Note: the PDK is modified. The flow below ran on ASAP7 with modified .lib files, in which the cells' delays, pin capacitances and power were randomly rescaled. The results are therefore not those of the original ASAP7. The other PDK files (.lef, .gds, wire RC) are unchanged.

--- src/rtl/wb_elastic_latch.sv ---
// wb_elastic_latch: DEPTH-entry elastic FIFO carrying {data, reg_write_enable, write_addr} from cache to writeback.
// Optional WB_ELASTIC_BYPASS_EN adds a zero-latency combinational path from c_* to w_* while the FIFO is empty.
module wb_elastic_latch #(
    parameter int DATA_W = 32,
    parameter int ADDR_W = 32,
    parameter int DEPTH  = 4
) (
    input  logic                     clk_i,
    input  logic                     rst_i,
    input  logic                     kill_i,
    input  logic                     c_valid_i,
    output logic                     c_ready_o,
    input  logic [DATA_W-1:0]        c_data_i,
    input  logic                     c_reg_write_enable_i,
    input  logic [ADDR_W-1:0]        c_write_addr_i,
    output logic                     w_valid_o,
    input  logic                     w_ready_i,
    output logic [DATA_W-1:0]        w_data_o,
    output logic                     w_reg_write_enable_o,
    output logic [ADDR_W-1:0]        w_write_addr_o,
    output logic [$clog2(DEPTH):0]   count_o,
    output logic                     full_o,
    output logic                     empty_o
);
    localparam int PTR_W   = $clog2(DEPTH);
    localparam int ENTRY_W = DATA_W + 1 + ADDR_W;
    localparam logic [PTR_W:0] FULL_COUNT = (PTR_W + 1)'(DEPTH);

    logic [ENTRY_W-1:0] mem [DEPTH];
    logic [PTR_W-1:0]   wr_ptr;
    logic [PTR_W-1:0]   rd_ptr;
    logic [PTR_W:0]     count;
    logic               full;
    logic               empty;
    logic               push;
    logic               pop;
    logic               head_valid;
    logic [ENTRY_W-1:0] in_entry;
    logic [ENTRY_W-1:0] head_entry;
    logic [ENTRY_W-1:0] out_entry;

    assign full       = (count == FULL_COUNT);
    assign empty      = (count == '0);
    assign in_entry   = {c_data_i, c_reg_write_enable_i, c_write_addr_i};
    assign head_entry = mem[rd_ptr];
    // kill masks the head so a flushed write is never seen as consumed
    assign head_valid = !empty && !kill_i;
    assign pop        = head_valid && w_ready_i;

`ifdef WB_ELASTIC_BYPASS_EN
    logic bypass_active;
    logic bypass_take;

    assign bypass_active = empty && c_valid_i && !kill_i;
    assign bypass_take   = bypass_active && w_ready_i;
    // an entry consumed straight through the bypass is never written
    assign push          = c_valid_i && !full && !bypass_take;
`else
    assign push          = c_valid_i && !full;
`endif

    always_comb begin
        w_valid_o = head_valid;
        out_entry = empty ? '0 : head_entry;
`ifdef WB_ELASTIC_BYPASS_EN
        if (bypass_active) begin
            w_valid_o = 1'b1;
            out_entry = in_entry;
        end
`endif
    end

    assign {w_data_o, w_reg_write_enable_o, w_write_addr_o} = out_entry;

    assign count_o   = count;
    assign full_o    = full;
    assign empty_o   = empty;
    assign c_ready_o = !full;

    // Storage is deliberately not reset; empty masking hides stale contents.
    always_ff @(posedge clk_i) begin
        if (push && !kill_i) begin
            mem[wr_ptr] <= in_entry;
        end
    end

    always_ff @(posedge clk_i or posedge rst_i) begin
        if (rst_i) begin
            wr_ptr <= '0;
            rd_ptr <= '0;
            count  <= '0;
        end else if (kill_i) begin
            wr_ptr <= '0;
            rd_ptr <= '0;
            count  <= '0;
        end else begin
            if (push) begin
                wr_ptr <= wr_ptr + 1'b1;
            end
            if (pop) begin
                rd_ptr <= rd_ptr + 1'b1;
            end
            case ({push, pop})
                2'b10:   count <= count + 1'b1;
                2'b01:   count <= count - 1'b1;
                default: count <= count;
            endcase
        end
    end

endmodule
--- config.mk ---
export PLATFORM = asap7
export DESIGN_NAME = wb_elastic_latch
export DESIGN_NICKNAME = d
export VERILOG_FILES = /design/src/rtl/wb_elastic_latch.sv
export SDC_FILE = /design/constraint.sdc
export NUM_CORES = 1
export LEC_CHECK = 0
export ABC_AREA = 1
export BUFFER_PORTS_ARGS = -buffer_cell BUFx2_ASAP7_75t_R
export CAP_MARGIN = 20
export CORE_MARGIN = 1
export CORE_UTILIZATION = 45
export CORNER = WC
export DETAILED_ROUTE_END_ITERATION = 16
export HOLD_SLACK_MARGIN = 2.0
export PLACE_DENSITY = 0.76
export SLEW_MARGIN = 10
export SYNTH_ARGS = -nofsm -noshare
export SYNTH_HDL_FRONTEND = slang
export SYNTH_SLANG_ARGS = --single-unit
export WC_NLDM_LIB_FILES = /design/modified/asap7sc7p5t_AO_RVT_SS_nldm_211120.lib /design/modified/asap7sc7p5t_INVBUF_RVT_SS_nldm_220122.lib /design/modified/asap7sc7p5t_OA_RVT_SS_nldm_211120.lib /design/modified/asap7sc7p5t_SIMPLE_RVT_SS_nldm_211120.lib /design/modified/asap7sc7p5t_SEQ_RVT_SS_nldm_220123.lib
--- constraint.sdc ---
# times in ps, capacitances in fF
create_clock -name clk_i -period 580 [get_ports clk_i]
set_clock_uncertainty 5 [all_clocks]
set_input_delay 29 -clock clk_i [delete_from_list [all_inputs] [get_ports clk_i]]
set_output_delay 29 -clock clk_i [all_outputs]
set_load 1 [all_outputs]
--- asap7_excerpts/config.mk ---
# Excerpt of asap7/config.mk
# A value set with ?= is a default, which the design's own settings replace.
export DONT_USE_CELLS          = *x1p*_ASAP7* *xp*_ASAP7*
export DONT_USE_CELLS          += SDF* ICG*
export PLACE_DENSITY ?= 0.60
export MIN_ROUTING_LAYER       ?= M2
export MIN_CLK_ROUTING_LAYER   ?= M4
export MAX_ROUTING_LAYER       ?= M7
--- asap7_excerpts/tech.lef ---
# Excerpt of asap7/lef/asap7_tech_1x_201209.lef
LAYER M1
  TYPE ROUTING ;
  DIRECTION VERTICAL ;
  PITCH 0.036 ;
  WIDTH 0.018 ;
END M1
LAYER M2
  TYPE ROUTING ;
  DIRECTION HORIZONTAL ;
  WIDTH 0.018 ;
  PITCH 0.045 0.036 ;
END M2
LAYER M3
  TYPE ROUTING ;
  DIRECTION VERTICAL ;
  PITCH 0.036 ;
  WIDTH 0.018 ;
END M3
LAYER M4
  TYPE ROUTING ;
  DIRECTION HORIZONTAL ;
  PITCH 0.048 ;
  WIDTH 0.024 ;
END M4
LAYER M5
  TYPE ROUTING ;
  DIRECTION VERTICAL ;
  PITCH 0.048 ;
  WIDTH 0.024 ;
END M5
LAYER M6
  TYPE ROUTING ;
  DIRECTION HORIZONTAL ;
  PITCH 0.064 ;
  WIDTH 0.032 ;
END M6
LAYER M7
  TYPE ROUTING ;
  DIRECTION VERTICAL ;
  PITCH 0.064 ;
  WIDTH 0.032 ;
  TYPE ROUTING ;
  DIRECTION VERTICAL ;
END M7
# Excerpt of asap7/lef/asap7sc7p5t_28_R_1x_220121a.lef
SITE asap7sc7p5t
  CLASS CORE ;
  SIZE 0.054 BY 0.270 ;
END asap7sc7p5t
--- asap7_excerpts/setRC.tcl ---
# Excerpt of asap7/setRC.tcl
# kohm/um and fF/um, for estimates until the routed wires are extracted.
set_layer_rc -layer M2 -resistance 4.62311E-02 -capacitance 1.84542E-01
set_layer_rc -layer M3 -resistance 3.63251E-02 -capacitance 1.53955E-01
set_layer_rc -layer M4 -resistance 2.03083E-02 -capacitance 1.89434E-01
set_layer_rc -layer M5 -resistance 1.93005E-02 -capacitance 1.71593E-01
set_layer_rc -layer M6 -resistance 1.18619E-02 -capacitance 1.76146E-01
set_layer_rc -layer M7 -resistance 1.25311E-02 -capacitance 1.47030E-01
set_wire_rc -signal -resistance 3.23151E-02 -capacitance 1.73323E-01
set_wire_rc -clock -resistance 5.13971E-02 -capacitance 1.44549E-01
--- asap7_excerpts/modified/cells.lib ---
/* modified .lib (not the original values) */
/* Excerpt of the modified library that the flow read. Cells: for some kinds of gate, the type with
   the most total area after synthesis (run 1). It also covers part of the worst setup path after
   layout (run 1). Delay tables are given for some arcs of that path, cut to the rows and columns
   near its slews and loads. Where several tables fit an arc's edges, the slowest sets its delay;
   tables that set no delay on this path are left out. Further tables are examples, with their first
   few index points only. All files have the units and conditions of the first. Everything else is
   left out. */
/* /design/modified/asap7sc7p5t_AO_RVT_SS_nldm_211120.lib (modified) */
library (asap7sc7p5t_AO_RVT_SS_nldm_211120) {
  delay_model : table_lookup;
  capacitive_load_unit (1,ff);
  leakage_power_unit : "1pW";
  time_unit : "1ps";
  voltage_unit : "1V";
  nom_voltage : 0.63;
  lu_table_template (delay_template_7x7_x1) {
    variable_1 : input_net_transition;
    variable_2 : total_output_net_capacitance;
  }
  power_lut_template (power_template_7x7_x1) {
    variable_1 : input_transition_time;
    variable_2 : total_output_net_capacitance;
  }
  cell (AO21x1_ASAP7_75t_R) {
    area : 0.08748;
    leakage_power () {
      value : 1132.85;
    }
    pin (Y) {
      direction : output;
      function : "(A1 * A2) + (B)";
      max_capacitance : 46.08;
      timing () {
        related_pin : "A2";
        timing_sense : positive_unate;
        timing_type : combinational;
        cell_fall (delay_template_7x7_x1) {
          index_1 ("20, 40");
          index_2 ("0.72, 1.44");
          values ( \
            "48.7251, 55.5417", \
            "57.2938, 64.0201" \
          );
        }
      }
      timing () {
        related_pin : "B";
        timing_sense : positive_unate;
        timing_type : combinational;
        when : "(!A1 * A2)";
        cell_fall (delay_template_7x7_x1) {
          index_1 ("20, 40");
          index_2 ("0.72, 1.44, 2.88");
          values ( \
            "52.002, 58.9054, 70.7267", \
            "59.015, 65.9219, 77.781" \
          );
        }
      }
      internal_power () {
        related_pin : "B";
        when : "(!A1 * !A2)";
        rise_power (power_template_7x7_x1) {
          index_1 ("5, 10");
          index_2 ("0.72, 1.44");
          values ( \
            "0.0685309, 0.0707791", \
            "0.0665458, 0.068881" \
          );
        }
      }
    }
    pin (A1) {
      direction : input;
      capacitance : 0.43733;
      rise_capacitance : 0.43733;
      fall_capacitance : 0.431001;
    }
    pin (A2) {
      direction : input;
      capacitance : 0.449014;
      rise_capacitance : 0.448812;
      fall_capacitance : 0.449014;
    }
    pin (B) {
      direction : input;
      capacitance : 0.44977;
      rise_capacitance : 0.44654;
      fall_capacitance : 0.44977;
    }
  }
  cell (AOI21x1_ASAP7_75t_R) {
    area : 0.11664;
    pin (Y) {
      direction : output;
      function : "(!A1 * !B) + (!A2 * !B)";
      max_capacitance : 23.04;
      timing () {
        related_pin : "A2";
        timing_sense : negative_unate;
        timing_type : combinational;
        cell_rise (delay_template_7x7_x1) {
          index_1 ("10, 20, 40");
          index_2 ("1.44, 2.88, 5.76");
          values ( \
            "31.1072, 44.7891, 71.9826", \
            "34.9314, 48.695, 75.917", \
            "42.0138, 56.2007, 83.4351" \
          );
        }
      }
    }
    pin (A1) {
      direction : input;
      capacitance : 0.875032;
      rise_capacitance : 0.867688;
      fall_capacitance : 0.875032;
    }
    pin (A2) {
      direction : input;
      capacitance : 0.752549;
      rise_capacitance : 0.752549;
      fall_capacitance : 0.750638;
    }
    pin (B) {
      direction : input;
      capacitance : 0.906397;
      rise_capacitance : 0.906397;
      fall_capacitance : 0.904604;
    }
  }
}
/* /design/modified/asap7sc7p5t_INVBUF_RVT_SS_nldm_220122.lib (modified) */
library (asap7sc7p5t_INVBUF_RVT_SS_nldm_211120) {
  lu_table_template (delay_template_7x7_x1) {
    variable_1 : input_net_transition;
    variable_2 : total_output_net_capacitance;
  }
  cell (BUFx12f_ASAP7_75t_R) {
    area : 0.26244;
    pin (Y) {
      direction : output;
      function : "A";
      max_capacitance : 368.64;
      timing () {
        related_pin : "A";
        timing_sense : positive_unate;
        timing_type : combinational;
        cell_fall (delay_template_7x7_x1) {
          index_1 ("20, 40");
          index_2 ("5.76, 11.52, 23.04");
          values ( \
            "47.9478, 53.6912, 63.2671", \
            "59.2436, 65.1187, 74.7556" \
          );
        }
      }
    }
    pin (A) {
      direction : input;
      capacitance : 2.28458;
      rise_capacitance : 2.28458;
      fall_capacitance : 2.28356;
    }
  }
  cell (BUFx2_ASAP7_75t_R) {
    area : 0.0729;
    leakage_power () {
      value : 1716.17;
    }
    pin (Y) {
      direction : output;
      function : "A";
      max_capacitance : 92.16;
    }
    pin (A) {
      direction : input;
      capacitance : 0.531825;
      rise_capacitance : 0.531825;
      fall_capacitance : 0.531694;
    }
  }
  cell (BUFx3_ASAP7_75t_R) {
    area : 0.08748;
    pin (Y) {
      direction : output;
      function : "A";
      max_capacitance : 92.16;
      timing () {
        related_pin : "A";
        timing_sense : positive_unate;
        timing_type : combinational;
        cell_rise (delay_template_7x7_x1) {
          index_1 ("40, 80");
          index_2 ("1.44, 2.88, 5.76");
          values ( \
            "55.8502, 62.0822, 73.079", \
            "71.8582, 78.3473, 89.6346" \
          );
        }
      }
    }
    pin (A) {
      direction : input;
      capacitance : 0.617092;
      rise_capacitance : 0.617039;
      fall_capacitance : 0.617092;
    }
  }
  cell (INVx1_ASAP7_75t_R) {
    area : 0.04374;
    leakage_power () {
      value : 572.798;
    }
    pin (Y) {
      direction : output;
      function : "!A";
      max_capacitance : 46.08;
      timing () {
        related_pin : "A";
        timing_sense : negative_unate;
        timing_type : combinational;
        cell_rise (delay_template_7x7_x1) {
          index_1 ("5, 10");
          index_2 ("0.72, 1.44");
          values ( \
            "16.4938, 24.2747", \
            "19.4311, 27.2657" \
          );
        }
      }
    }
    pin (A) {
      direction : input;
      capacitance : 0.584554;
      rise_capacitance : 0.584554;
      fall_capacitance : 0.583893;
    }
  }
}
/* /design/modified/asap7sc7p5t_OA_RVT_SS_nldm_211120.lib (modified) */
library (asap7sc7p5t_OA_RVT_SS_nldm_211120) {
  lu_table_template (delay_template_7x7_x1) {
    variable_1 : input_net_transition;
    variable_2 : total_output_net_capacitance;
  }
  cell (OAI21x1_ASAP7_75t_R) {
    area : 0.11664;
    leakage_power () {
      value : 1451;
    }
    pin (Y) {
      direction : output;
      function : "(!A1 * !A2) + (!B)";
      max_capacitance : 46.08;
      timing () {
        related_pin : "A1";
        timing_sense : negative_unate;
        timing_type : combinational;
        cell_rise (delay_template_7x7_x1) {
          index_1 ("5, 10, 20");
          index_2 ("0.72, 1.44");
          values ( \
            "21.0058, 27.5057", \
            "22.9668, 29.4359", \
            "27.1723, 33.6576" \
          );
        }
      }
    }
    pin (A1) {
      direction : input;
      capacitance : 1.10022;
      rise_capacitance : 1.10022;
      fall_capacitance : 1.08977;
    }
    pin (A2) {
      direction : input;
      capacitance : 0.935573;
      rise_capacitance : 0.935573;
      fall_capacitance : 0.933574;
    }
    pin (B) {
      direction : input;
      capacitance : 1.24929;
      rise_capacitance : 1.2483;
      fall_capacitance : 1.24929;
    }
  }
}
/* /design/modified/asap7sc7p5t_SIMPLE_RVT_SS_nldm_211120.lib (modified) */
library (asap7sc7p5t_SIMPLE_RVT_SS_nldm_211120) {
  lu_table_template (delay_template_7x7_x1) {
    variable_1 : input_net_transition;
    variable_2 : total_output_net_capacitance;
  }
  power_lut_template (power_template_7x7_x1) {
    variable_1 : input_transition_time;
    variable_2 : total_output_net_capacitance;
  }
  cell (AND3x1_ASAP7_75t_R) {
    area : 0.08748;
    leakage_power () {
      value : 2186.31;
    }
    pin (Y) {
      direction : output;
      function : "(A * B * C)";
      max_capacitance : 46.08;
      timing () {
        related_pin : "A";
        timing_sense : positive_unate;
        timing_type : combinational;
        cell_rise (delay_template_7x7_x1) {
          index_1 ("5, 10");
          index_2 ("0.72, 1.44, 2.88");
          values ( \
            "44.3373, 52.4029, 66.3955", \
            "46.0109, 54.029, 68.0616" \
          );
        }
      }
    }
    pin (A) {
      direction : input;
      capacitance : 0.460881;
      rise_capacitance : 0.459519;
      fall_capacitance : 0.460881;
    }
    pin (B) {
      direction : input;
      capacitance : 0.429352;
      rise_capacitance : 0.429352;
      fall_capacitance : 0.421667;
    }
    pin (C) {
      direction : input;
      capacitance : 0.428688;
      rise_capacitance : 0.428688;
      fall_capacitance : 0.419518;
    }
  }
  cell (NAND2x1_ASAP7_75t_R) {
    area : 0.08748;
    leakage_power () {
      value : 734.328;
    }
    pin (Y) {
      direction : output;
      function : "(!A) + (!B)";
      max_capacitance : 46.08;
      timing () {
        related_pin : "A";
        timing_sense : negative_unate;
        timing_type : combinational;
        cell_rise (delay_template_7x7_x1) {
          index_1 ("5, 10, 20");
          index_2 ("0.72, 1.44, 2.88");
          values ( \
            "20.2289, 26.6432, 39.2016", \
            "22.4509, 28.9203, 41.5308", \
            "27.2317, 33.6619, 46.2727" \
          );
        }
      }
    }
    pin (A) {
      direction : input;
      capacitance : 0.786164;
      rise_capacitance : 0.786164;
      fall_capacitance : 0.758557;
    }
    pin (B) {
      direction : input;
      capacitance : 0.785777;
      rise_capacitance : 0.785699;
      fall_capacitance : 0.785777;
    }
  }
  cell (NOR2x1_ASAP7_75t_R) {
    area : 0.08748;
    leakage_power () {
      value : 1907.07;
    }
    pin (Y) {
      direction : output;
      function : "(!A * !B)";
      max_capacitance : 46.08;
      timing () {
        related_pin : "A";
        timing_sense : negative_unate;
        timing_type : combinational;
        cell_rise (delay_template_7x7_x1) {
          index_1 ("5, 10, 20");
          index_2 ("0.72, 1.44, 2.88");
          values ( \
            "19.2437, 25.6608, 38.355", \
            "21.496, 27.9607, 40.7071", \
            "25.395, 31.9081, 44.732" \
          );
        }
      }
      internal_power () {
        related_pin : "B";
        rise_power (power_template_7x7_x1) {
          index_1 ("5, 10, 20");
          index_2 ("0.72, 1.44");
          values ( \
            "0.111019, 0.112635", \
            "0.108042, 0.109981", \
            "0.105641, 0.107218" \
          );
        }
      }
    }
    pin (A) {
      direction : input;
      capacitance : 0.761566;
      rise_capacitance : 0.739605;
      fall_capacitance : 0.761566;
    }
    pin (B) {
      direction : input;
      capacitance : 0.77408;
      rise_capacitance : 0.77408;
      fall_capacitance : 0.772684;
    }
  }
  cell (OR3x1_ASAP7_75t_R) {
    area : 0.08748;
    leakage_power () {
      value : 1454.11;
    }
    pin (Y) {
      direction : output;
      function : "(A) + (B) + (C)";
      max_capacitance : 46.08;
      timing () {
        related_pin : "A";
        timing_sense : positive_unate;
        timing_type : combinational;
        cell_rise (delay_template_7x7_x1) {
          index_1 ("5, 10, 20");
          index_2 ("0.72, 1.44, 2.88");
          values ( \
            "32.1488, 40.2933, 55.8997", \
            "35.0633, 43.2478, 58.9278", \
            "40.8756, 49.0167, 64.5184" \
          );
        }
      }
    }
    pin (A) {
      direction : input;
      capacitance : 0.554671;
      rise_capacitance : 0.554671;
      fall_capacitance : 0.553923;
    }
    pin (B) {
      direction : input;
      capacitance : 0.516012;
      rise_capacitance : 0.509352;
      fall_capacitance : 0.516012;
    }
    pin (C) {
      direction : input;
      capacitance : 0.516538;
      rise_capacitance : 0.507515;
      fall_capacitance : 0.516538;
    }
  }
  cell (TIEHIx1_ASAP7_75t_R) {
    area : 0.04374;
    leakage_power () {
      value : 1.38808;
    }
    pin (H) {
      direction : output;
      function : "1";
    }
  }
  cell (XOR2x2_ASAP7_75t_R) {
    area : 0.16038;
    leakage_power () {
      value : 2830.72;
    }
    pin (Y) {
      direction : output;
      function : "(A * !B) + (!A * B)";
      max_capacitance : 92.16;
      timing () {
        related_pin : "A";
        timing_sense : positive_unate;
        timing_type : combinational;
        when : "!B";
        cell_rise (delay_template_7x7_x1) {
          index_1 ("5, 10");
          index_2 ("1.44, 2.88, 5.76");
          values ( \
            "29.1569, 34.5461, 43.8317", \
            "30.4426, 35.8203, 45.0993" \
          );
        }
      }
    }
    pin (A) {
      direction : input;
      capacitance : 0.89809;
      rise_capacitance : 0.830517;
      fall_capacitance : 0.89809;
    }
    pin (B) {
      direction : input;
      capacitance : 0.955225;
      rise_capacitance : 0.955225;
      fall_capacitance : 0.946741;
    }
  }
}
/* /design/modified/asap7sc7p5t_SEQ_RVT_SS_nldm_220123.lib (modified) */
library (asap7sc7p5t_SEQ_RVT_SS_nldm_220123) {
  lu_table_template (delay_template_7x7) {
    variable_1 : input_net_transition;
    variable_2 : total_output_net_capacitance;
  }
  power_lut_template (passive_power_template_7x1) {
    variable_1 : input_transition_time;
  }
  cell (DFFASRHQNx1_ASAP7_75t_R) {
    area : 0.37908;
    pin (QN) {
      direction : output;
      function : "IQN";
      max_capacitance : 46.08;
      timing () {
        related_pin : "CLK";
        timing_sense : non_unate;
        timing_type : rising_edge;
        cell_fall (delay_template_7x7) {
          index_1 ("40, 80");
          index_2 ("1.44, 2.88, 5.76, 11.52");
          values ( \
            "125.625, 143.107, 168.36, 208.602", \
            "139.219, 156.702, 181.981, 222.229" \
          );
        }
      }
    }
    pin (CLK) {
      direction : input;
      capacitance : 0.338506;
      rise_capacitance : 0.338506;
      fall_capacitance : 0.338049;
    }
    pin (D) {
      direction : input;
      capacitance : 0.411693;
      rise_capacitance : 0.411693;
      fall_capacitance : 0.406921;
    }
    pin (RESETN) {
      direction : input;
      capacitance : 0.54914;
      rise_capacitance : 0.54914;
      fall_capacitance : 0.546831;
    }
    pin (SETN) {
      direction : input;
      capacitance : 0.8006;
      rise_capacitance : 0.8006;
      fall_capacitance : 0.800202;
    }
    ff (IQN,IQNN) {
      clear : "!SETN";
      clocked_on : "CLK";
      next_state : "!D";
      preset : "!RESETN";
    }
  }
  cell (DFFHQNx1_ASAP7_75t_R) {
    area : 0.2916;
    leakage_power () {
      value : 2392.66;
    }
    pin (QN) {
      direction : output;
      function : "IQN";
      max_capacitance : 46.08;
    }
    pin (CLK) {
      direction : input;
      capacitance : 0.348378;
      rise_capacitance : 0.348322;
      fall_capacitance : 0.348378;
      internal_power () {
        when : "(!D * !QN)";
        fall_power (passive_power_template_7x1) {
          index_1 ("5, 10");
          values ( \
            "0.257242, 0.256043" \
          );
        }
      }
    }
    pin (D) {
      direction : input;
      capacitance : 0.409286;
      rise_capacitance : 0.409286;
      fall_capacitance : 0.404552;
    }
    ff (IQN,IQNN) {
      clocked_on : "CLK";
      next_state : "!D";
    }
  }
}
The following results are with the modified .lib, not the original.
Yosys cells after proc, flatten, opt, wreduce, memory -nomap -nowiden
Memory sizes are Yosys's and may differ from the RTL's.
Index checks and enable logic that the tools add are counted.
- memories kept: 1
- word-level logic and storage cells: 31
- bits of input ports: 70
- flip-flop bits (word level): 7
- latch bits: 0
- memory bits (read-only): 0
- RAM bits: 260
- memories (name ; depth ; width ; rd ports ; clocked after memory_dff ; wr ports ; line ; text):
    mem ; 4 ; 65 ; 1 ; 0 ; 1 ; 29 ; logic [ENTRY_W-1:0] mem [DEPTH];
- multipliers: 0
- bitwise logic cells: 0
- mux-type cells: 9
- reduce and logical (&&, ||, !) cells: 11
- $lt $le $gt $ge: 0
- $add $sub $neg: 4
- divide/modulo/power cells: 0
- equal/unequal tests: 3
- shifts and indexed selects: 0
- operators by type and width (operator ; number):
    65-bit two-way mux ; 1
    2-bit two-way mux ; 4
    3-bit case mux with 2 select lines ; 1
    2-bit by 1-bit adder with 2-bit output (second input constant) ; 2
    1-bit logical AND ; 4
    2-bit nonzero test ; 2
    3-bit by 1-bit adder with 3-bit output (second input constant) ; 1
    3-bit == test (second input constant) ; 1
    1-bit zero test ; 3
    3-bit zero test ; 1
    3-bit two-way mux ; 1
    3-bit nonzero test ; 1
    3-bit by 1-bit subtractor with 3-bit output (second input constant) ; 1
    2-bit by 1-bit == test with 1-bit output (second input constant) ; 1
    2-bit == test (second input constant) ; 1
    1-bit two-way mux ; 2

Logic depth before layout (Yosys ltp)
Gate-level depths: netlist (run 1).
- depth in word-level cells: 7
- depth in mapped cells: 9

Worst setup path before layout (run 1)
No wires, ideal clock.
- kind: reg-to-reg
- start: register count[0], in the netlist count_o[0]
- end: memory mem[2][10] (netlist bit)
- cell stages (with the launch flop): 9
- buffers on the path: 3
- period minus slack after synthesis: 675.5 ps
- slack: -95.5 ps
- arrival time: 633.6 ps
- cell sequence: DFFASRHQNx1 > NAND2x2 > OAI21x1 > NOR2x2 > AND3x1 > BUFx3 > BUFx6f > BUFx2 > AO21x1
- word-level cells in the longest chain between the ends: 6
- ends and longest elaborated chain (element ; line ; text):
    start, declared ; 32 ; logic [PTR_W:0] count;
    start signal, assigned ; 104 ; 2'b10: count <= count + 1'b1;
    start signal, assigned ; 105 ; 2'b01: count <= count - 1'b1;
    start signal, assigned ; 106 ; default: count <= count;
    3-bit == test ; 42 ; assign full = (count == FULL_COUNT);
    1-bit zero test ; 59 ; assign push = c_valid_i && !full;
    1-bit logical AND ; 59 ;
    1-bit logical AND ; 82 ; if (push && !kill_i) begin
    1-bit two-way mux ; 82 ;
    1-bit two-way mux (not written as such) ; 83 ; mem[wr_ptr] <= in_entry;
    end, declared ; 29 ;
No other way between the ends.

Worst setup path after layout (run 1)
- start: register rd_ptr[0]
- end: output w_data_o[12]
- word-level cells in the longest chain between the ends: 2
- ends and longest elaborated chain (element ; line ; text):
    start, declared ; 31 ; logic [PTR_W-1:0] rd_ptr;
    start signal, assigned ; 101 ; rd_ptr <= rd_ptr + 1'b1;
    memory 4 x 65 bit ; n/a ;
    65-bit two-way mux ; 64 ; out_entry = empty ? '0 : head_entry;
    end, declared ; 18 ; output logic [DATA_W-1:0] w_data_o,
No other way between the ends.

The excerpt's cells in the synthesized netlist (run 1)
- cells by type (cell ; number ; area of all instances (um^2)):
    DFFHQNx1 ; 260 ; 75.816
    AO21x1 ; 524 ; 45.840
    NOR2x1 ; 268 ; 23.445
    AOI21x1 ; 67 ; 7.815
    BUFx2 ; 88 ; 6.415
    DFFASRHQNx1 ; 7 ; 2.654
    INVx1 ; 15 ; 0.656
    OAI21x1 ; 4 ; 0.467
    NAND2x1 ; 5 ; 0.437
    AND3x1 ; 4 ; 0.350
    BUFx3 ; 2 ; 0.175
    XOR2x2 ; 1 ; 0.160
    OR3x1 ; 1 ; 0.087
    TIEHIx1 ; 1 ; 0.044
    types not in the excerpt (9) ; 28 ; 3.674
    total ; 1275 ; 168.034

Slew, load and delay along the final worst setup path (run 1)
With extracted wires. A load is pins plus wire; the timer also models wire resistance, so a delay can differ from the table's value at that load.
- kind: reg-to-output
- launch clock arrival: 278.0 ps
- arcs (cell ; pins ; edge in and out ; wire delay to the input (ps) ; slew at the input (ps) ; load (fF) ; cell delay (ps) ; arrival at the output (ps)):
    DFFASRHQNx1 ; CLK->QN ; rise->fall ; 0.0 ; 43.3 ; 3.14 ; 146.4 ; 424.4
    BUFx6f ; A->Y ; fall->fall ; 0.2 ; 77.6 ; 4.97 ; 78.8 ; 503.4
    BUFx12f ; A->Y ; fall->fall ; 0.5 ; 30.9 ; 13.67 ; 60.4 ; 564.3
    BUFx12f ; A->Y ; fall->fall ; 3.4 ; 36.5 ; 7.44 ; 58.7 ; 626.4
    AO21x1 ; A2->Y ; fall->fall ; 0.3 ; 24.7 ; 0.73 ; 50.8 ; 677.4
    AO21x1 ; B->Y ; fall->fall ; 0.1 ; 24.8 ; 0.88 ; 55.2 ; 732.7
    AOI21x1 ; A2->Y ; fall->rise ; 0.1 ; 26.6 ; 1.58 ; 38.5 ; 771.3
    BUFx3 ; A->Y ; rise->rise ; 0.4 ; 74.5 ; 1.25 ; 68.8 ; 840.5
- arrival time: 840.6 ps
- data required time: 546.0 ps
- slack: -294.6 ps

The following results are with the modified .lib, not the original.
==> results of run 1 <==
[cell type report]
cell class	instances	area share
Clock buffer	50	0.0282
Tie cell	7	0.00123
Timing Repair inverter	2	0.00146
Multi-Input combinational cell	887	0.352
Timing Repair Buffer	638	0.281
Tap cell	142	0.0166
Sequential cell	267	0.315
Clock inverter	2	0.000585
Inverter	15	0.00398
[flip-flops by register name (all words and copies together) (netlist names)]
register  cells
count_o       3
rd_ptr        2
wr_ptr        2
mem         260
[power groups by stage]
stage / sequential (mW) / clock [mW] / combinational, mW
finish: 0.593 / 0.292 / 0.962
global route: 0.603 / 0.307 / 1.00
CTS: 0.567 / 0.290 / 0.838
detailed placement: 0.575 / 0 / 0.696
global placement: 0.573 / 0 / 0.689
floorplan: 0.562 / 0 / 0.535
[layout by cell type, fill, tap and decap left out, drive strengths merged]
| master | instances |
|---|---|
| AND2 | 3 |
| AND3 | 7 |
| AO21 | 524 |
| AOI21 | 67 |
| BUF | 688 |
| DFFASRHQN | 7 |
| DFFHQN | 260 |
| INV | 19 |
| NAND2 | 6 |
| NAND3 | 2 |
| NOR2 | 269 |
| NOR3 | 1 |
| OA21 | 1 |
| OAI21 | 4 |
| OAI22 | 1 |
| OR3 | 1 |
| TIEHI | 7 |
| XOR2 | 1 |
[through the flow]
stage / power (mW) / setup WS, ps / cell area (um^2) / hold slack [ps]
finish: 1.85 / -295 / 249 / 13.1
global route: 1.91 / -332 / 249 / -0.261
CTS: 1.70 / -292 / 222 / -185
detailed placement: 1.27 / -32.8 / 180 / 80.1
global placement: 1.26 / -24.2 / 180 / 80.0
floorplan: 1.10 / -73.3 / 171 / 19.6
[final timing paths]
| kind | start | endpoint | slack (ps) | cells past startpoint |
|---|---|---|---|---|
| worst max-delay path | rd_ptr[0] | w_data_o[12] | -295 | 7 |
| worst min-delay path | c_write_addr_i[31] | mem[3][31] | 13 | 6 |
| worst max register to register | count_o[1] | mem[3][4] | -271 | 11 |
| worst min register to register | mem[2][18] | mem[2][18] | 135 | 2 |
| max in group asynchronous | rst_i | wr_ptr[0] | 465 | 8 |
| min in group asynchronous | rst_i | count_o[2] | 51 | 8 |
[critical path: cells and delay by family (launching register included)]
kind / cells / cell delay (ps)
buffers and inverters: 4 / 267
AO/OA/AOI/OAI: 3 / 144
flip-flops: 1 / 146
[synthesized netlist by cell type]
library cell               n  area (um^2)
NAND2x1_ASAP7_75t_R        5        0.437
OR3x1_ASAP7_75t_R          1       0.0875
NOR2x1_ASAP7_75t_R       268         23.4
XOR2x2_ASAP7_75t_R         1        0.160
AOI21x1_ASAP7_75t_R       67         7.81
AND3x1_ASAP7_75t_R         4        0.350
AND2x2_ASAP7_75t_R         3        0.262
OA21x2_ASAP7_75t_R         1        0.102
NAND3x1_ASAP7_75t_R        2        0.321
NOR2x2_ASAP7_75t_R         1        0.146
OAI21x1_ASAP7_75t_R        4        0.467
BUFx2_ASAP7_75t_R         88         6.42
NOR3x1_ASAP7_75t_R         1        0.160
AO21x1_ASAP7_75t_R       524         45.8
DFFASRHQNx1_ASAP7_75t_R    7         2.65
DFFHQNx1_ASAP7_75t_R     260         75.8
BUFx4f_ASAP7_75t_R         8        0.933
INVx1_ASAP7_75t_R         15        0.656
OAI22x1_ASAP7_75t_R        1        0.146
BUFx6f_ASAP7_75t_R        10         1.46
NAND2x2_ASAP7_75t_R        1        0.146
TIEHIx1_ASAP7_75t_R        1       0.0437
BUFx3_ASAP7_75t_R          2        0.175
[logic make-up after synthesis]
kind of cell,after synthesis,synth area share
AOI/OAI and AO/OA,597,0.324
xor gates and xnor gates,1,0.000954
buffers and inverters,123,0.0574
DFF,267,0.467
other,1,0.000260
and+or+nand+nor,286,0.151
[per-layer routing]
| metal | vias to the layer above | wire length, um |
|---|---|---|
| M1 | 5467 | - |
| M2 | 8066 | 1770 |
| M3 | 1246 | 2680 |
| M4 | 155 | 690 |
| M5 | 0 | 133 |
| M6 | 0 | 0 |
| M7 | - | 0 |
[repair_timing]
action	4_1_cts	5_1_grt
setup buffers	15	35
hold buffers	318	21
cloned	26	57
endpoints found under the hold margin	273	28
gates resized for setup	187	262
pin swaps	40	62
setup endpoints to repair	335	338
==> flow_metrics.env, run 1 <==
export IMPL_critPathKind="reg2out"
export IMPL_fin_crit_ps=875
export IMPL_fp_dieH_um=21.3
export IMPL_io_pin_count=142
export IMPL_fillerInstances=1458
export IMPL_critPathMaxStageDelay_ps=146
export IMPL_cell_with_the_largest_stage_delay_on_the_worst_path="DFFASRHQNx1_ASAP7_75t_R"
export IMPL_placement_io_buffers=141
export IMPL_via_count=14900
export IMPL_globalplace_congestion=0.534
export IMPL_failing_checks="negative setup slack"
export IMPL_first_global_vias=12800
export IMPL_routed_via_density=7.43
export IMPL_cts_clk_slew_worst_paths_ps=43
export IMPL_cap_violations=0
export IMPL_clock_tree_htree_level_count=1
export IMPL_comb_power_share=0.521
export IMPL_antenna_left=0
export IMPL_drc=0
export IMPL_cts_root_buf="BUFx4_ASAP7_75t_R"
export IMPL_final_setup_viol_count=338
export IMPL_fp_dieArea_um2=455
export IMPL_num_antenna_cells=0
export IMPL_maximum_number_of_pins_on_one_net_before_global_route_repair=81
export IMPL_post_route_period_util=1.51
export IMPL_tightest_slew_ps=161
export IMPL_fraction_of_layout_cells_with_a_size_suffix_above_1=0.443
export IMPL_switching_share=0.375
export IMPL_areaGrowthSynthToFinish_pct=48.4
export IMPL_dieWidth_um=21.3
export IMPL_syn_mean_instance_area_um2=0.132
export IMPL_finalNetCount=1917
export IMPL_grt_usage=0.107
export IMPL_outcome="finished with violations"
export IMPL_final_critical_path_setup_slack_ps=-295
export IMPL_drt_first_iter_violations=326
export IMPL_detailedRoute_firstPassIterationCount=4
export IMPL_seq_area_frac_synth=0.467
export IMPL_clk_path_buf_depth=3
export IMPL_first_pass_grt_wire_length_um=6400
export IMPL_post_route_util=0.675
export IMPL_globalRouteOverflowTotal=0
export IMPL_multi_input_comb_area_um2=87.8
export IMPL_seq_power_share=0.321
export IMPL_postSynthCellCount=1275
export IMPL_relSlewSlack=0.497
export IMPL_clkLatencyLatePin_ps=278
export IMPL_power_report_internal_total_mw=1.15
export IMPL_cts_sinks=267
export IMPL_end_kind="output pin"
export IMPL_worstPathCellList="BUFx6f, BUFx12f, BUFx12f, AO21x1, AO21x1, AOI21x1, BUFx3"
export IMPL_placed_cells_incl_taps=1494
export IMPL_initial_utilization=0.455
export IMPL_groute_layer_m3_usage=0.221
export IMPL_finalSetupTns_ps=-71731
export IMPL_final_cells=2010
export IMPL_timing_hold_worst_class="in2reg"
export IMPL_cp_data_arrival_time_ps=841
export IMPL_synth_warnings=1
export IMPL_tritoncts="done"
export IMPL_required_ps=546
export IMPL_path_max_fanout=9
export IMPL_power_density_nw_per_um2=7410
export IMPL_wl_per_cell_um=2.62
export IMPL_maxClockFrequency_ghz=1.14
export IMPL_static_leakage_power_nw=3360
export IMPL_detailed_place_hpwl_um=2040
export IMPL_worst_ir_drop_vdd_v=0.00326
export IMPL_clock_power_share=0.158
export IMPL_groute_layer_m4_usage=0.0246
export IMPL_p_switching_uw=694
export IMPL_number_of_buffers_inserted_during_clock_tree_synthesis=29
export IMPL_post_synth_instance_area_um2=168
export IMPL_seq_cells_post_synth=267
export IMPL_core_rows=71
export IMPL_routed_wirelength_um=5270
export IMPL_global_route_peak_usage_layer="M2"
export IMPL_final_seq_area_um2=78.5
export IMPL_critical_path_startpoint_type="flop"
export IMPL_gr_usage_m2=0.249
export IMPL_final_max_slew_viol_count=0
export IMPL_grt_setup_unrepaired="true"
export IMPL_timing_final_hold_violations=0
export IMPL_yosys_cell_types_count=23
export IMPL_fp_coreArea_um2=370
Note: power is estimated with default switching activity, not from simulation.
==> inputs of run 2 (changes only) <==
- CORE_ASPECT_RATIO: not set -> 1.75
- CORE_MARGIN: 1 -> not set
- CORE_UTILIZATION: 45 -> 50
- PLACE_DENSITY: 0.76 -> 0.82
The following results are with the modified .lib, not the original.
==> run 2 against run 1 <==
The flow still finishes with violations (negative setup slack). Critical path type unchanged. Clock-buffer cell count decreased by 30. Critical endpoint is now w_data_o[7]. Clock power fell by 12%. Wire length is 4.0% lower. Via count down 6.2%. Hold slack got worse by 2.3 ps. Sequential share of layout area rose by 2.9 points.
==> flow_metrics.env, run 2 (synthesis gave the netlist of run 1 again) <==
export IMPL_final_critical_path_setup_slack_ps=-230
export IMPL_power_density_nw_per_um2=7400
export IMPL_core_rows=89
export IMPL_fp_dieArea_um2=416
export IMPL_wl_per_cell_um=2.70
export IMPL_routed_via_density=7.49
export IMPL_reg2reg_end="mem[1][19]"
export IMPL_dieWidth_um=15.9
export IMPL_final_max_slew_viol_count=0
export IMPL_cts_clk_slew_worst_paths_ps=44
export IMPL_drt_first_iter_violations=245
export IMPL_maxClockFrequency_ghz=1.23
export IMPL_largest_reg_flops=260
export IMPL_cts_root_buf="BUFx8_ASAP7_75t_R"
export IMPL_finalNetCount=1756
export IMPL_worst_setup_path_endpoint="w_data_o[7]"
export IMPL_regToRegStartpoint="count_o[1]"
export IMPL_critical_path_startpoint_type="flop"
export IMPL_cap_violations=0
export IMPL_clock_tree_htree_level_count=1
export IMPL_grt_setup_unrepaired="true"
export IMPL_fraction_of_layout_cells_with_a_size_suffix_above_1=0.317
export IMPL_finalPower_mw=1.69
export IMPL_final_setup_viol_count=337
export IMPL_globalRouteOverflowTotal=0
export IMPL_fin_crit_ps=810
export IMPL_via_count=14000
export IMPL_antenna_left=0
export IMPL_initial_utilization=0.506
export IMPL_clk_path_buf_depth=3
export IMPL_fillerInstances=1408
export IMPL_globalplace_congestion=0.573
export IMPL_clkLatencyLatePin_ps=216
export IMPL_fp_coreArea_um2=332
export IMPL_relSlewSlack=0.273
export IMPL_ff2ff_path_depth=11
export IMPL_routed_wirelength_um=5060
export IMPL_preCtsSetupSlack_ps=-64.4
export IMPL_final_common_cell="AO21x1_ASAP7_75t_R"
export IMPL_drc=0
export IMPL_registers_top_by_ff_count="mem"
export IMPL_placed_cells_incl_taps=1532
export IMPL_cts_sinks=267
export IMPL_finalSetupTns_ps=-62423
export IMPL_timing_hold_worst_class="in2reg"
export IMPL_areaGrowthSynthToFinish_pct=35.9
export IMPL_critPathKind="reg2out"
export IMPL_timing_critical_path_from="rd_ptr[1]"
export IMPL_timing_final_hold_violations=0
export IMPL_path_max_fanout=34
export IMPL_grt_usage=0.129
export IMPL_static_leakage_power_nw=3000
export IMPL_fp_dieH_um=26.3
export IMPL_outcome="finished with violations"
export IMPL_detailedRoute_firstPassIterationCount=6
export IMPL_worst_ir_drop_vdd_v=0.00236
export IMPL_tightest_slew_ps=233
export IMPL_timing_reg2reg_setup_slack_ps=-222
export IMPL_placement_io_buffers=141
export IMPL_io_pin_count=142
export IMPL_detailed_place_hpwl_um=2120
export IMPL_mostFrequentLayoutCells="524 x AO21x1_ASAP7_75t_R, 333 x BUFx2_ASAP7_75t_R, 268 x NOR2x1_ASAP7_75t_R"
export IMPL_failing_checks="negative setup slack"
export IMPL_end_kind="output pin"
export IMPL_required_ps=546
export IMPL_num_antenna_cells=0
export IMPL_first_pass_grt_wire_length_um=6840
export IMPL_number_of_buffers_inserted_during_clock_tree_synthesis=14
export IMPL_maximum_number_of_pins_on_one_net_before_global_route_repair=41
export IMPL_first_global_vias=12800
export IMPL_post_route_period_util=1.40
export IMPL_final_cells=1872
export IMPL_design_area_um2=228
export IMPL_tritoncts="done"
export IMPL_post_dp_cell_area_um2=181
export IMPL_cp_data_arrival_time_ps=776
-- run 2: changes by cell type in the layout (fill, tap and decap cells not counted), sizes merged --
| cell | previous run | this run |
|---|---|---|
| BUF | 688 | 507 |
| NOR2 | 269 | 270 |
| AND3 | 7 | 13 |
-- run 2: metal layers --
| layer | up-vias | track usage | wire, um |
|---|---|---|---|
| M7 | - | 0 | 0 |
| M3 | 1138 | 0.299 | 2750 |
| M5 | 0 | 0.0308 | 201 |
| M6 | 0 | 0 | 0 |
| M2 | 7591 | 0.270 | 1510 |
| M4 | 137 | 0.0215 | 600 |
| M1 | 5146 | - | - |
-- run 2: critical path, cell delays in order, from the launching register on --
cell	delay, ps
DFFASRHQNx1_ASAP7_75t_R	162
INVx4_ASAP7_75t_R	44
BUFx10_ASAP7_75t_R	93
AO21x1_ASAP7_75t_R	72
AO21x1_ASAP7_75t_R	59
AOI21x1_ASAP7_75t_R	44
BUFx3_ASAP7_75t_R	64
-- run 2: how the worst min path moves through the flow --
stage                 start         end  slack [ps]  depth (start not counted)
2_1_floorplan         rst_i  count_o[0]          20                          1
3_3_place_gp          rst_i  count_o[2]          81                          2
3_5_place_dp          rst_i  count_o[2]          82                          2
4_1_cts              kill_i  count_o[2]           8                          5
5_1_grt        c_data_i[23]  mem[3][56]          14                          5
6_report          w_ready_i  count_o[2]          11                          7
-- run 2: cell type report --
cell class	instances	area, um^2	area share
Tie cell	7	0.306	0.00134
Multi-Input combinational cell	894	82.5	0.361
Sequential cell	267	78.5	0.344
Inverter	15	0.846	0.00370
Clock inverter	4	0.467	0.00204
Tap cell	178	5.19	0.0227
Timing Repair Buffer	487	55.7	0.244
Clock buffer	20	4.81	0.0211
-- run 2: report_power, final --
part / internal, mW / switching [mW] / total (mW)
Combinational: 0.467 / 0.394 / 0.863
Clock: 0.124 / 0.132 / 0.256
Sequential: 0.450 / 0.121 / 0.572
-- run 2: through the flow --
stage,hold WS [ps],utilization
floorplan,19.6,-
global placement,81.3,0.545
detailed placement,82.3,0.545
CTS,8.07,0.660
global route,14.3,0.687
finish,10.8,0.687
-- run 2: repair_timing --
item | CTS | global route
endpoints found under the setup margin | 331 | 337
pin swaps | 2 | 2
cloned | 54 | 33
endpoints found under the hold margin | 272 | 0
setup buffers | 20 | 6
gates resized for setup | 136 | 91
hold buffers | 203 | 0
==> inputs of run 3 (changes only) <==
- ABC_AREA: 1 -> not set
- CORE_ASPECT_RATIO: 1.75 -> not set
- PLACE_DENSITY: 0.82 -> 0.79
- clock period: 580 -> 860 ps (I/O delays scaled with it)
The following results are with the modified .lib, not the original.
==> run 3 against run 2 <==
The run ends with max-slew violations, negative setup slack unresolved. Synthesized cell count is 17% higher. Sequential power is 47% lower. Clock power is 27% lower. Register-to-register slack better by 290 ps. Hold slack better by 5.0 ps. Total power is 55% lower. Critical path depth is 1 higher. Global-route usage is 0.73 points lower. Setup slack better by 210 ps. Sequential share of layout area is 0.32 points lower. Area after synthesis is 8.6% higher. Critical path type unchanged. Largest power group is now sequential cells.
==> flow_metrics.env, run 3 <==
export IMPL_finalSetupTns_ps=-531
export IMPL_clk_path_buf_depth=3
export IMPL_via_count=15300
export IMPL_cts_root_buf="BUFx4_ASAP7_75t_R"
export IMPL_first_global_vias=14200
export IMPL_static_leakage_power_nw=2580
export IMPL_synth_warnings=1
export IMPL_synth_compound_gate_area_share=0.259
export IMPL_clock_tree_htree_level_count=1
export IMPL_postSynthCellCount=1487
export IMPL_failing_checks="max-slew violations, negative setup slack"
export IMPL_num_antenna_cells=0
export IMPL_seq_cells_post_synth=267
export IMPL_yosys_cell_count_top_type="DFFHQNx1_ASAP7_75t_R"
export IMPL_dieWidth_um=21.1
export IMPL_power_density_nw_per_um2=3320
export IMPL_fp_coreArea_um2=360
export IMPL_wl_per_cell_um=2.27
export IMPL_core_rows=70
export IMPL_post_route_util=0.640
export IMPL_synth_top_cell_area_share=0.415
export IMPL_post_route_period_util=1.02
export IMPL_synth_simple_gate_area_share=0.201
export IMPL_regToRegStartpoint="count_o[0]"
export IMPL_tightest_slew_ps=360
export IMPL_m3_wl_um=2290
export IMPL_cp_data_arrival_time_ps=831
export IMPL_critPathKind="reg2out"
export IMPL_outcome="finished with violations"
export IMPL_relSlewSlack=-0.124
export IMPL_timing_critical_path_from="rd_ptr[0]"
export IMPL_registers_top_by_ff_count="mem"
export IMPL_cts_clk_slew_worst_paths_ps=40
export IMPL_synth_xor_area_share=0.00264
export IMPL_worst_ir_drop_vdd_v=0.00105
export IMPL_antenna_left=0
export IMPL_post_synthesis_async_set_or_reset_flop_share=0.0262
export IMPL_min_delay_start="c_write_addr_i[1]"
export IMPL_final_max_slew_viol_count=36
export IMPL_maximum_number_of_pins_on_one_net_before_global_route_repair=131
export IMPL_cap_violations=0
export IMPL_ys_dominant_reg_cell="DFFHQNx1_ASAP7_75t_R"
export IMPL_grt_usage=0.122
export IMPL_syn_mean_instance_area_um2=0.123
export IMPL_number_of_buffers_inserted_during_clock_tree_synthesis=29
export IMPL_cts_sinks=267
export IMPL_detailedRoute_firstPassIterationCount=4
export IMPL_synth_comb_area_leader="compound AO/OA/AOI/OAI gates"
export IMPL_synth_fa_ha_area_frac=0
export IMPL_timing_final_hold_violations=0
export IMPL_fp_dieH_um=21.1
export IMPL_path_max_fanout=8
export IMPL_fp_dieArea_um2=445
export IMPL_first_pass_grt_wire_length_um=7220
export IMPL_maxClockFrequency_ghz=1.14
export IMPL_fraction_of_layout_cells_with_a_size_suffix_above_1=0.472
export IMPL_tritoncts="done"
export IMPL_wl_m4_um=661
export IMPL_globalRouteOverflowTotal=0
export IMPL_clkLatencyLatePin_ps=263
export IMPL_mostFrequentLayoutCells="449 x BUFx2_ASAP7_75t_R, 260 x DFFHQNx1_ASAP7_75t_R, 203 x INVx1_ASAP7_75t_R"
export IMPL_ys_top_cells_by_area="DFFHQNx1_ASAP7_75t_R 42%, OA211x2_ASAP7_75t_R 8.4%, AO21x1_ASAP7_75t_R 7.9%"
export IMPL_final_common_cell="BUFx2_ASAP7_75t_R"
export IMPL_grt_setup_unrepaired="true"
export IMPL_areaGrowthSynthToFinish_pct=26.3
export IMPL_placement_io_buffers=141
export IMPL_final_setup_viol_count=64
export IMPL_fin_crit_ps=879
export IMPL_synthDominantAreaCellType="DFFHQNx1_ASAP7_75t_R"
export IMPL_routed_wirelength_um=4760
export IMPL_required_ps=812
export IMPL_finalNetCount=2006
export IMPL_m2_length_um=1630
export IMPL_detailed_place_hpwl_um=2330
export IMPL_end_kind="output pin"
export IMPL_seq_area_frac_synth=0.430
export IMPL_critical_path_startpoint_type="flop"
export IMPL_yosys_cell_types_count=27
export IMPL_synth_common_cells="260 x DFFHQNx1_ASAP7_75t_R, 204 x INVx1_ASAP7_75t_R, 164 x AO21x1_ASAP7_75t_R"
export IMPL_post_synth_instance_area_um2=182
export IMPL_final_critical_path_setup_slack_ps=-19.2
export IMPL_timing_hold_worst_class="in2reg"
export IMPL_fin_worst_hold_slack_ps=15.8
export IMPL_largest_reg_flops=260
export IMPL_io_pin_count=142
export IMPL_drt_first_iter_violations=303
export IMPL_drc=0
export IMPL_initial_utilization=0.507
export IMPL_globalplace_congestion=0.536
export IMPL_routed_via_density=7.30
==> run 3: path summary, 6_finish.rpt <==
| kind | cells past startpoint | slack [ps] | end |
|---|---|---|---|
| max in group asynchronous | 7 | 768 | rd_ptr[0] |
| min in group asynchronous | 7 | 30 | count_o[1] |
| min | 6 | 16 | mem[0][1] |
| max | 7 | -19 | w_data_o[5] |
| min reg2reg | 2 | 136 | mem[1][35] |
| max reg2reg | 7 | 71 | mem[3][55] |
==> run 3: metal layers <==
metal / global-route usage / part of all wire
M7: 0 / 0
M2: 0.290 / 0.34
M5: 0.0290 / 0.036
M4: 0.0258 / 0.14
M6: 0 / 0
M3: 0.249 / 0.48
==> run 3: final cells by class <==
cell class / count / area (um^2)
Inverter: 207 / 9.30
Timing Repair Buffer: 536 / 45.6
Clock buffer: 50 / 6.69
Fill cell: 1686 / 130
Tie cell: 7 / 0.306
Sequential cell: 267 / 78.5
Timing Repair inverter: 4 / 0.408
Multi-Input combinational cell: 884 / 85.6
Tap cell: 140 / 4.08
==> run 3: logic make-up (layout without fill, tap and decap cells) <==
family | Yosys count | count (layout)
AOI/OAI and AO/OA | 467 | 467
xor gates and xnor gates | 3 | 3
buffers and inverters | 335 | 797
DFF | 267 | 267
other | 1 | 7
and+or+nand+nor | 414 | 414
==> run 3: critical path, cell delays in order, from the launching register on <==
cell	delay [ps]
DFFASRHQNx1_ASAP7_75t_R	141
BUFx6f_ASAP7_75t_R	90
INVx11_ASAP7_75t_R	48
BUFx6f_ASAP7_75t_R	71
NAND2x1_ASAP7_75t_R	22
OA211x2_ASAP7_75t_R	80
OA21x2_ASAP7_75t_R	57
BUFx2_ASAP7_75t_R	54
==> run 3: power breakdown <==
group / total [mW] / internal [mW] / switching [mW] / leakage, nW
Clock: 0.186 / 0.0998 / 0.0859 / 107
Sequential: 0.305 / 0.259 / 0.0459 / 623
Combinational: 0.275 / 0.146 / 0.126 / 1850
==> run 3: repair_timing <==
item,4_1_cts,5_1_grt
resized for setup,60,96
endpoints found under the setup margin,67,67
hold buffers,338,3
gates cloned,8,9
setup buffers,13,2
pin swaps,15,38
endpoints found under the hold margin,274,5
==> run 3: metrics by stage <==
stage	worst slack, ps	cells	instance area [um^2]	power [mW]
final	-19.2	2095	230	0.766
after global placement	183	1672	190	0.521
after floorplan	276	1493	183	0.486
after global routing	-52.7	2095	230	0.796
after CTS	-17.4	2081	226	0.751
after detailed placement	172	1672	190	0.525
